--- src/rtl/axis_frame_scheduler.sv ---
// Shares one AXI4-Stream master between two frame sources: round-robin grants on frame
// boundaries, one frame start per token period, and TLAST forced at FRAME_LEN beats.
module axis_frame_scheduler #(
    parameter int unsigned C_M_AXIS_TDATA_WIDTH = 8,
    parameter int unsigned FRAME_LEN            = 4096,
    parameter int unsigned PERIOD               = 5900
) (
    input  logic                            M_AXIS_ACLK,
    input  logic                            M_AXIS_ARESET,
    input  logic                            START,

    input  logic                            S0_AXIS_TVALID,
    output logic                            S0_AXIS_TREADY,
    input  logic [C_M_AXIS_TDATA_WIDTH-1:0] S0_AXIS_TDATA,
    input  logic                            S0_AXIS_TLAST,

    input  logic                            S1_AXIS_TVALID,
    output logic                            S1_AXIS_TREADY,
    input  logic [C_M_AXIS_TDATA_WIDTH-1:0] S1_AXIS_TDATA,
    input  logic                            S1_AXIS_TLAST,

    output logic                            M_AXIS_TVALID,
    input  logic                            M_AXIS_TREADY,
    output logic [C_M_AXIS_TDATA_WIDTH-1:0] M_AXIS_TDATA,
    output logic [C_M_AXIS_TDATA_WIDTH-1:0] M_AXIS_TSTRB,
    output logic                            M_AXIS_TLAST,

    output logic [1:0]                      GRANT,
    output logic                            FRAME_DONE,
    output logic                            OVERRUN
);

    typedef enum logic [1:0] {StIdle, StArb, StXfer} state_e;

    localparam logic [31:0] TimerMax = 32'(PERIOD - 1);
    localparam logic [15:0] BeatMax  = 16'(FRAME_LEN - 1);

    state_e      state_q, state_d;
    logic [31:0] timer_q, timer_d;
    logic        token_q, token_d;
    logic [15:0] beat_q, beat_d;
    logic [1:0]  grant_q, grant_d;
    logic        last_s1_q, last_s1_d;
    logic        done_q, done_d;
    logic        overrun_q, overrun_d;

    logic                            tick;
    logic                            in_xfer;
    logic                            sel_s1;
    logic                            src_valid;
    logic [C_M_AXIS_TDATA_WIDTH-1:0] src_data;
    logic                            src_last;
    logic                            handshake;
    logic                            frame_end;
    logic                            any_valid;
    logic                            pick_s1;
    logic                            grant_now;

    assign tick    = START && (timer_q == TimerMax);
    assign in_xfer = (state_q == StXfer);
    assign sel_s1  = grant_q[1];

    // Granted-source pass-through; everything is forced to zero outside a frame.
    always_comb begin
        src_valid = sel_s1 ? S1_AXIS_TVALID : S0_AXIS_TVALID;
        src_data  = sel_s1 ? S1_AXIS_TDATA  : S0_AXIS_TDATA;
        src_last  = sel_s1 ? S1_AXIS_TLAST  : S0_AXIS_TLAST;

        M_AXIS_TVALID  = in_xfer && src_valid;
        M_AXIS_TDATA   = in_xfer ? src_data : '0;
        M_AXIS_TLAST   = in_xfer && (src_last || (beat_q == BeatMax));
        S0_AXIS_TREADY = in_xfer && !sel_s1 && M_AXIS_TREADY;
        S1_AXIS_TREADY = in_xfer && sel_s1 && M_AXIS_TREADY;
    end

    assign M_AXIS_TSTRB = '1;
    assign GRANT        = grant_q;
    assign FRAME_DONE   = done_q;
    assign OVERRUN      = overrun_q;

    assign handshake = M_AXIS_TVALID && M_AXIS_TREADY;
    assign frame_end = handshake && M_AXIS_TLAST;

    // S1 wins only when S0 is idle or S0 was the most recent owner.
    assign any_valid = S0_AXIS_TVALID || S1_AXIS_TVALID;
    assign pick_s1   = S1_AXIS_TVALID && (!S0_AXIS_TVALID || !last_s1_q);
    assign grant_now = (state_q == StArb) && START && token_q && any_valid;

    always_comb begin
        timer_d = 32'd0;
        if (START && !tick) begin
            timer_d = timer_q + 32'd1;
        end
    end

    // A grant consumes the pending token; a tick in the same cycle re-arms it.
    assign token_d   = START && (tick || (token_q && !grant_now));
    assign overrun_d = tick && token_q && !grant_now;

    always_comb begin
        state_d   = state_q;
        grant_d   = grant_q;
        beat_d    = beat_q;
        last_s1_d = last_s1_q;
        done_d    = 1'b0;

        unique case (state_q)
            StIdle: begin
                if (START) begin
                    state_d = StArb;
                end
            end
            StArb: begin
                if (!START) begin
                    state_d = StIdle;
                end else if (grant_now) begin
                    state_d = StXfer;
                    grant_d = pick_s1 ? 2'b10 : 2'b01;
                    beat_d  = 16'd0;
                end
            end
            StXfer: begin
                if (frame_end) begin
                    done_d    = 1'b1;
                    last_s1_d = sel_s1;
                    grant_d   = 2'b00;
                    beat_d    = 16'd0;
                    state_d   = START ? StArb : StIdle;
                end else if (handshake) begin
                    beat_d = beat_q + 16'd1;
                end
            end
            default: begin
                state_d = StIdle;
                grant_d = 2'b00;
            end
        endcase
    end

    always_ff @(posedge M_AXIS_ACLK or posedge M_AXIS_ARESET) begin
        if (M_AXIS_ARESET) begin
            state_q   <= StIdle;
            timer_q   <= 32'd0;
            token_q   <= 1'b0;
            beat_q    <= 16'd0;
            grant_q   <= 2'b00;
            last_s1_q <= 1'b1;
            done_q    <= 1'b0;
            overrun_q <= 1'b0;
        end else begin
            state_q   <= state_d;
            timer_q   <= timer_d;
            token_q   <= token_d;
            beat_q    <= beat_d;
            grant_q   <= grant_d;
            last_s1_q <= last_s1_d;
            done_q    <= done_d;
            overrun_q <= overrun_d;
        end
    end

endmodule

--- config.mk ---
export PLATFORM = asap7
export DESIGN_NAME = axis_frame_scheduler
export DESIGN_NICKNAME = d
export VERILOG_FILES = /design/src/rtl/axis_frame_scheduler.sv
export SDC_FILE = /design/constraint.sdc
export NUM_CORES = 1
export LEC_CHECK = 0
export BUFFER_PORTS_ARGS = -buffer_cell BUFx2_ASAP7_75t_R
export CAP_MARGIN = 20
export CORE_MARGIN = 1.5
export CORE_UTILIZATION = 53
export CORNER = TC
export DETAILED_ROUTE_END_ITERATION = 12
export PLACE_DENSITY = 0.82
export SYNTH_ARGS = -nofsm -noshare
export SYNTH_HDL_FRONTEND = slang
export SYNTH_SLANG_ARGS = --single-unit
--- constraint.sdc ---
# times in ps, capacitances in fF
create_clock -name M_AXIS_ACLK -period 353 [get_ports M_AXIS_ACLK]
set_clock_uncertainty 10 [all_clocks]
set_input_delay 35.3 -clock M_AXIS_ACLK [delete_from_list [all_inputs] [get_ports M_AXIS_ACLK]]
set_output_delay 35.3 -clock M_AXIS_ACLK [all_outputs]
set_load 1 [all_outputs]
--- asap7_excerpts/config.mk ---
# From asap7/config.mk (excerpt)
# The design's config.mk overrides what is set with ?=.
export DONT_USE_CELLS          = *x1p*_ASAP7* *xp*_ASAP7*
export DONT_USE_CELLS          += SDF* ICG*
export IO_PLACER_H             ?= M4
export IO_PLACER_V             ?= M5
export MIN_ROUTING_LAYER       ?= M2
export MIN_CLK_ROUTING_LAYER   ?= M4
export MAX_ROUTING_LAYER       ?= M7
--- asap7_excerpts/tech.lef ---
# From asap7/lef/asap7_tech_1x_201209.lef (excerpt)
LAYER M2
  TYPE ROUTING ;
  DIRECTION HORIZONTAL ;
  WIDTH 0.018 ;
  PITCH 0.045 0.036 ;
END M2
LAYER M3
  TYPE ROUTING ;
  DIRECTION VERTICAL ;
  PITCH 0.036 ;
  WIDTH 0.018 ;
END M3
LAYER M4
  TYPE ROUTING ;
  DIRECTION HORIZONTAL ;
  PITCH 0.048 ;
  WIDTH 0.024 ;
END M4
LAYER M5
  TYPE ROUTING ;
  DIRECTION VERTICAL ;
  PITCH 0.048 ;
  WIDTH 0.024 ;
END M5
LAYER M6
  TYPE ROUTING ;
  DIRECTION HORIZONTAL ;
  PITCH 0.064 ;
  WIDTH 0.032 ;
END M6
LAYER M7
  TYPE ROUTING ;
  DIRECTION VERTICAL ;
  PITCH 0.064 ;
  WIDTH 0.032 ;
  TYPE ROUTING ;
  DIRECTION VERTICAL ;
END M7
# From asap7/lef/asap7sc7p5t_28_R_1x_220121a.lef (excerpt)
SITE asap7sc7p5t
  CLASS CORE ;
  SIZE 0.054 BY 0.270 ;
END asap7sc7p5t
--- asap7_excerpts/setRC.tcl ---
# From asap7/setRC.tcl (excerpt)
# kohm/um and fF/um, for estimates until the routed wires are extracted.
set_layer_rc -layer M2 -resistance 4.62311E-02 -capacitance 1.84542E-01
set_layer_rc -layer M3 -resistance 3.63251E-02 -capacitance 1.53955E-01
set_layer_rc -layer M4 -resistance 2.03083E-02 -capacitance 1.89434E-01
set_layer_rc -layer M5 -resistance 1.93005E-02 -capacitance 1.71593E-01
set_layer_rc -layer M6 -resistance 1.18619E-02 -capacitance 1.76146E-01
set_layer_rc -layer M7 -resistance 1.25311E-02 -capacitance 1.47030E-01
set_wire_rc -signal -resistance 3.23151E-02 -capacitance 1.73323E-01
set_wire_rc -clock -resistance 5.13971E-02 -capacitance 1.44549E-01
--- asap7_excerpts/cells.lib ---
/* Parts of the Liberty data used for synthesis and timing (excerpt, values as in the source). It
   holds, for a selection of cell families, the type with the most total area after synthesis. Some
   cells of the worst setup path after synthesis are included. Delay tables are given for some arcs
   of that path. Units and nominal conditions, the same in each file, are given once. Other cells,
   attributes and tables are omitted. */
/* asap7/lib/NLDM/asap7sc7p5t_INVBUF_RVT_TT_nldm_220122.lib.gz */
library (asap7sc7p5t_INVBUF_RVT_TT_nldm_211120) {
  delay_model : table_lookup;
  capacitive_load_unit (1,ff);
  leakage_power_unit : "1pW";
  time_unit : "1ps";
  voltage_unit : "1V";
  nom_temperature : 25;
  nom_voltage : 0.7;
  operating_conditions (PVT_0P7V_25C) {
    process : 1;
    temperature : 25;
    voltage : 0.7;
  }
  lu_table_template (delay_template_7x7_x1) {
    variable_1 : input_net_transition;
    variable_2 : total_output_net_capacitance;
  }
  cell (BUFx6f_ASAP7_75t_R) {
    area : 0.1458;
    pin (Y) {
      direction : output;
      function : "A";
      timing () {
        related_pin : "A";
        timing_sense : positive_unate;
        timing_type : combinational;
        cell_fall (delay_template_7x7_x1) {
          index_1 ("5, 10, 20, 40, 80, 160, 320");
          index_2 ("2.88, 5.76, 11.52, 23.04, 46.08, 92.16, 184.32");
          values ( \
            "15.8558, 18.1043, 21.8641, 28.5753, 41.4033, 66.7055, 117.228", \
            "17.6858, 19.9362, 23.7036, 30.4251, 43.2495, 68.5685, 119.083", \
            "21.2604, 23.4789, 27.2467, 33.9522, 46.7578, 72.028, 122.543", \
            "27.2737, 29.6023, 33.501, 40.2615, 53.0502, 78.4474, 128.971", \
            "35.5785, 38.1133, 42.1747, 49.1103, 61.9839, 87.2891, 137.748", \
            "46.8189, 49.6562, 54.0969, 61.3466, 74.2953, 99.6163, 150.213", \
            "62.2754, 65.5446, 70.569, 78.3292, 91.6669, 116.761, 167" \
          );
        }
      }
    }
    pin (A) {
      direction : input;
      capacitance : 1.20287;
    }
  }
}
/* asap7/lib/NLDM/asap7sc7p5t_OA_RVT_TT_nldm_211120.lib.gz */
library (asap7sc7p5t_OA_RVT_TT_nldm_211120) {
  cell (OAI21x1_ASAP7_75t_R) {
    area : 0.11664;
    leakage_power () {
      value : 140.085;
    }
    pin (Y) {
      direction : output;
      function : "(!A1 * !A2) + (!B)";
    }
    pin (A1) {
      direction : input;
      capacitance : 1.1124;
    }
    pin (A2) {
      direction : input;
      capacitance : 0.952497;
    }
    pin (B) {
      direction : input;
      capacitance : 1.25069;
    }
  }
}
/* asap7/lib/NLDM/asap7sc7p5t_SEQ_RVT_TT_nldm_220123.lib */
library (asap7sc7p5t_SEQ_RVT_TT_nldm_220123) {
  cell (DFFASRHQNx1_ASAP7_75t_R) {
    area : 0.37908;
    leakage_power () {
      value : 288.555;
    }
    pin (QN) {
      direction : output;
      function : "IQN";
    }
    pin (CLK) {
      direction : input;
      capacitance : 0.462899;
    }
    pin (D) {
      direction : input;
      capacitance : 0.561679;
    }
    pin (RESETN) {
      direction : input;
      capacitance : 0.73979;
    }
    pin (SETN) {
      direction : input;
      capacitance : 1.07945;
    }
    ff (IQN,IQNN) {
      clear : "!SETN";
      clocked_on : "CLK";
      next_state : "!D";
      preset : "!RESETN";
    }
  }
}
/* asap7/lib/NLDM/asap7sc7p5t_SIMPLE_RVT_TT_nldm_211120.lib.gz */
library (asap7sc7p5t_SIMPLE_RVT_TT_nldm_211120) {
  lu_table_template (delay_template_7x7_x1) {
    variable_1 : input_net_transition;
    variable_2 : total_output_net_capacitance;
  }
  cell (AND2x2_ASAP7_75t_R) {
    area : 0.08748;
    leakage_power () {
      value : 149.786;
    }
    pin (Y) {
      direction : output;
      function : "(A * B)";
    }
    pin (A) {
      direction : input;
      capacitance : 0.483326;
    }
    pin (B) {
      direction : input;
      capacitance : 0.526322;
    }
  }
  cell (OR4x2_ASAP7_75t_R) {
    area : 0.11664;
    pin (Y) {
      direction : output;
      function : "(A) + (B) + (C) + (D)";
      timing () {
        related_pin : "B";
        timing_sense : positive_unate;
        timing_type : combinational;
        cell_fall (delay_template_7x7_x1) {
          index_1 ("5, 10, 20, 40, 80, 160, 320");
          index_2 ("1.44, 2.88, 5.76, 11.52, 23.04, 46.08, 92.16");
          values ( \
            "43.1085, 47.8234, 55.2315, 67.2003, 87.857, 126.236, 201.376", \
            "44.1778, 48.8869, 56.2745, 68.2831, 88.9584, 127.305, 202.46", \
            "46.3221, 51.0314, 58.4394, 70.4482, 91.1228, 129.491, 204.631", \
            "51.0508, 55.7372, 63.1759, 75.1788, 95.8553, 134.223, 209.364", \
            "59.5007, 64.3237, 71.7995, 83.9042, 104.627, 142.949, 218.109", \
            "72.8647, 77.8764, 85.657, 97.9835, 119.124, 157.907, 233.111", \
            "93.4562, 98.8641, 107.138, 119.927, 141.388, 180.28, 255.974" \
          );
        }
      }
    }
    pin (A) {
      direction : input;
      capacitance : 0.594252;
    }
    pin (B) {
      direction : input;
      capacitance : 0.551577;
    }
    pin (C) {
      direction : input;
      capacitance : 0.548324;
    }
    pin (D) {
      direction : input;
      capacitance : 0.565738;
    }
  }
}
======== Cells and area after synthesis, for the excerpt's cell types ========
instances and area
  cell                           number  total area (um2)
  DFFASRHQNx1                    56      21.228
  OAI21x1                        25      2.916
  AND2x2                         29      2.537
  OR4x2                          5       0.583
  BUFx6f                         2       0.292
  types not in the excerpt (23)  201     18.706
  all cells                      318     46.262

======== Worst setup path after synthesis, arc by arc ========
No wires, ideal clock.
start of the path
  path type ............................... register -> register
  clock arrival at the launching flip-flop .. 0.0 ps
arcs
  cell         pins       transitions   slew at the input (ps)  fanout  load capacitance (fF)  arc delay (ps)
  DFFASRHQNx1  CLK to QN  rise to fall  0.0                     6       4.67                   73.8
  OR4x1        A to Y     fall to fall  49.5                    1       1.20                   45.4
  BUFx6f       A to Y     fall to fall  18.0                    9       5.77                   22.8
  OR4x1        D to Y     fall to fall  11.4                    1       1.20                   40.7
  BUFx6f       A to Y     fall to fall  17.7                    10      6.27                   23.0
  OR4x2        B to Y     fall to fall  11.9                    5       3.99                   52.2
  XOR2x2       B to Y     fall to rise  26.5                    1       0.53                   37.2
  AND2x2       B to Y     rise to rise  9.3                     1       0.56                   18.6
at the end point
  data arrival time ....................... 313.7 ps
  required time ........................... 324.2 ps
  path slack .............................. 10.5 ps

==> results.py <==
metrics = {
    "timing": {
        "fmax_mhz": 2942,
        "final.setup.tns_ps": 0,
        "period_share": 0.9628,
        "maxSlewHeadroom": 0.6117,
        "finalHoldViolations": 0,
        "period_minus_slack_ps": 339.9,
        "rsz0062_at_grt": "no",
        "worstMarginPinSlew_ps": 124.3,
        "setup_viol": 0,
        "maxSlewViolCount": 0,
    },
    "synth": {
        "async_flop_share": 1.000,
        "synth_ff_type": "DFFASRHQNx1",
        "synth.most_common_cell": "DFFASRHQNx1",
        "synthTopCellsByArea": "DFFASRHQNx1, OAI21x1, AND2x2, AND3x1, NAND2x1",
        "yosysWarnings": 1,
        "syn_inst": 318,
        "netlist_top_cells_count": "DFFASRHQNx1, AND2x2, AND3x1",
        "syn-cell-area_um2": 46.26,
        "ys_ff_latch": 56,
        "synth_top_area_frac": 0.4589,
        "yosysSeqAreaShare": 0.4589,
        "synth_area_per_cell_um2": 0.1455,
        "ys_types": 28,
        "synth_area_leader_cell": "DFFASRHQNx1",
    },
    "setup_path": {
        "r2r_slack_ps": 13,
        "crit_chain": "OR4x2, OR4x2, BUFx3, OR3x1, XOR2x2, AND2x2",
        "crit_path_max_incr_delay_ps": 80,
        "crit_path_frequent_cell": "OR4x2",
        "start_kind": "register",
        "critical_path_required_ps": 384,
        "end_kind": "register",
        "path_max_fanout": 8,
        "r2r-end": "timer_q[27]",
        "critPathKind": "register to register",
        "r2r_cells": 6,
        "crit_slowest_cell": "DFFASRHQNx1",
        "r2r_start": "timer_q[5]",
        "crit_arrival_ps": 371,
    },
    "global_route": {
        "top_usage_layer": "M2",
        "use_m3": 0.1312,
        "grt_overflow_total": 0,
        "grt_pass1_vias": 2912,
        "gr-usage-all-layers": 0.06611,
        "gr-usage-m2": 0.1633,
        "grt_max_degree": 33,
        "grt_pass1_wl_mm": 1.367,
        "grt_use_m4": 0.01527,
    },
    "cts": {
        "cts_htree_levels": 2,
        "cts_buffers": 5,
        "cts.path.max_buffers": 2,
        "clock_latency_ps": 58,
        "cts-root-buf": "BUFx2",
        "cts_tree": "built",
        "path_clk_slew_ps": 45,
        "cts_sinks": 56,
    },
    "power": {
        "clock_power_share": 0.212,
        "p_comb_frac": 0.277,
        "p_leak_uw": 0.04182,
        "p_sw_uw": 117.6,
        "design_power_total_uw": 328.1,
        "vdd_ir_drop_max_mv": 2.190,
        "sw_frac_of_total": 0.3584,
        "p_seq_frac": 0.510,
        "p_int_uw": 210.5,
        "powerDensity_mw_per_mm2": 5904,
    },
    "route": {
        "wl_m3_um": 402,
        "num_vias": 3301,
        "wl_per_cell_um": 1.621,
        "postRouteAntennaNets": 0,
        "via_per_inst": 6.524,
        "drc": 0,
        "wl_um": 820,
        "wl_m4_um": 68,
        "dr.first_iter.drc_count": 93,
        "drtPass1Iterations": 3,
        "wl_m2_um": 336,
    },
    "placed_design": {
        "portBuffers": 39,
        "gp_congestion": 0.5534,
        "dp.cells": 491,
        "dp_hpwl_um": 633.9,
    },
    "floorplanning": {
        "die_w_um": 12.34,
        "fp.dieH_um": 12.34,
        "fp.dieArea_um2": 152.3,
        "coreArea_um2": 85.26,
        "std_cell_rows": 34,
        "ioPinCount": 48,
        "start_util": 0.5426,
    },
    "layout": {
        "area_growth_pct": 20.14,
        "fillers": 445,
        "final_cells": 506,
        "final_nets": 463,
        "insertedDiodeCount": 0,
        "drive_above_1_share": 0.3630,
    },
    "flow_run": {
        "max_cap_violations": 0,
    },
    "outcome": {
        "outcome": "completed",
    },
    "worst_hold_path": {
        "hold_depth": 5,
        "worstHoldEndpoint": "GRANT[1]",
        "hp-class": "input port to register",
        "hp-start": "S0_AXIS_TVALID",
    },
}
[stage by stage]
stage	hold WS, ps	instance area [µm²]	setup slack (ps)	util
2_1_floorplan	26.93	49.02	10.55	-
3_3_place_gp	48.96	54.37	17.48	0.6377
3_5_place_dp	47.73	54.37	14.36	0.6377
4_1_cts	0.4365	55.24	5.936	0.6479
5_1_grt	5.896	55.58	4.190	0.6518
6_report	7.721	55.58	13.14	0.6518
[worst max-delay path, delay by kind of cell, from the launching register on]
family	cells	cell delay, ps
xor+xnor	1	35
flops	1	80
buf+inv	1	28
simple gates	4	169
[routing by layer]
layer | vias to the layer above | share of wire
M1 | 1291 | -
M2 | 1826 | 0.41
M3 | 170 | 0.49
M4 | 14 | 0.083
M5 | 0 | 0.016
M6 | 0 | 0
M7 | - | 0
[layout by cell type (no fill, tap or decap), drive strengths merged, types with 2 or more instances in the layout]
| cell type | synthesis | layout |
|---|---|---|
| TIEHI | 1 | 64 |
| OR2 | 13 | 13 |
| NOR2 | 9 | 9 |
| OR5 | 8 | 8 |
| OR4 | 18 | 18 |
| OAI22 | 2 | 2 |
| AND2 | 29 | 29 |
| INV | 18 | 19 |
| AOI21 | 4 | 4 |
| XOR2 | 8 | 8 |
| AND4 | 5 | 5 |
| OA21 | 9 | 9 |
| AND3 | 27 | 27 |
| AO21 | 10 | 10 |
| OA211 | 13 | 13 |
| DFFASRHQN | 56 | 56 |
| BUF | 21 | 77 |
| AND5 | 3 | 3 |
| OR3 | 15 | 15 |
| NAND2 | 21 | 21 |
| OAI21 | 25 | 25 |
[how the worst max path moves through the flow]
| stage | slack, ps | cells past startpoint | endpoint | from |
|---|---|---|---|---|
| after floorplan | 11 | 7 | timer_q[21] | timer_q[0] |
| after global placement | 17 | 5 | timer_q[21] | timer_q[5] |
| after detailed placement | 14 | 5 | timer_q[21] | timer_q[5] |
| after CTS | 6 | 6 | timer_q[27] | timer_q[5] |
| after global routing | 4 | 6 | timer_q[27] | timer_q[5] |
| final | 13 | 6 | timer_q[27] | timer_q[5] |
[repair_timing]
action | in CTS | in global routing
endpoints found under the setup margin | 0 | 12
hold endpoints to repair | 29 | 1
gates resized for setup | 0 | 2
setup buffers | 0 | 2
hold buffers | 6 | 1
[flip-flops by register name, indices dropped and copies added, names as in the netlist]
name,cells
GRANT,2
state_q,2
token_q,1
timer_q,32
FRAME_DONE,1
last_s1_q,1
OVERRUN,1
beat_q,16
[cells by family (layout without fill, tap and decap cells)]
family,count (synthesis),after routing,synth area share
DFF,56,56,0.4589
and+or+nand+nor,149,149,0.3003
buffers and inverters,39,96,0.05389
xor gates and xnor gates,9,9,0.03120
other,1,64,0.0009455
AOI/OAI and AO/OA,64,64,0.1547
[cell type report]
cell class              count  area (µm²)  share of cell area
inverters                  18      0.8019             0.01443
well taps                  68       1.983             0.03568
multi-input cells         222       22.53              0.4053
clock inverters             1     0.07290            0.001312
clock buffers               5      0.3645            0.006558
tie cells                  64       2.799             0.05037
flip-flops and latches     56       21.23              0.3820
repair buffers             72       5.803              0.1044
[power groups by stage]
stage	logic (µW)	clock network [µW]	registers, µW
after floorplan	69.9	0	173
after global placement	87.8	0	172
after detailed placement	88.7	0	172
after CTS	90.7	70.7	167
after global routing	96.1	75.5	169
final	91.0	69.6	168
(Power assumes the default switching activity.)
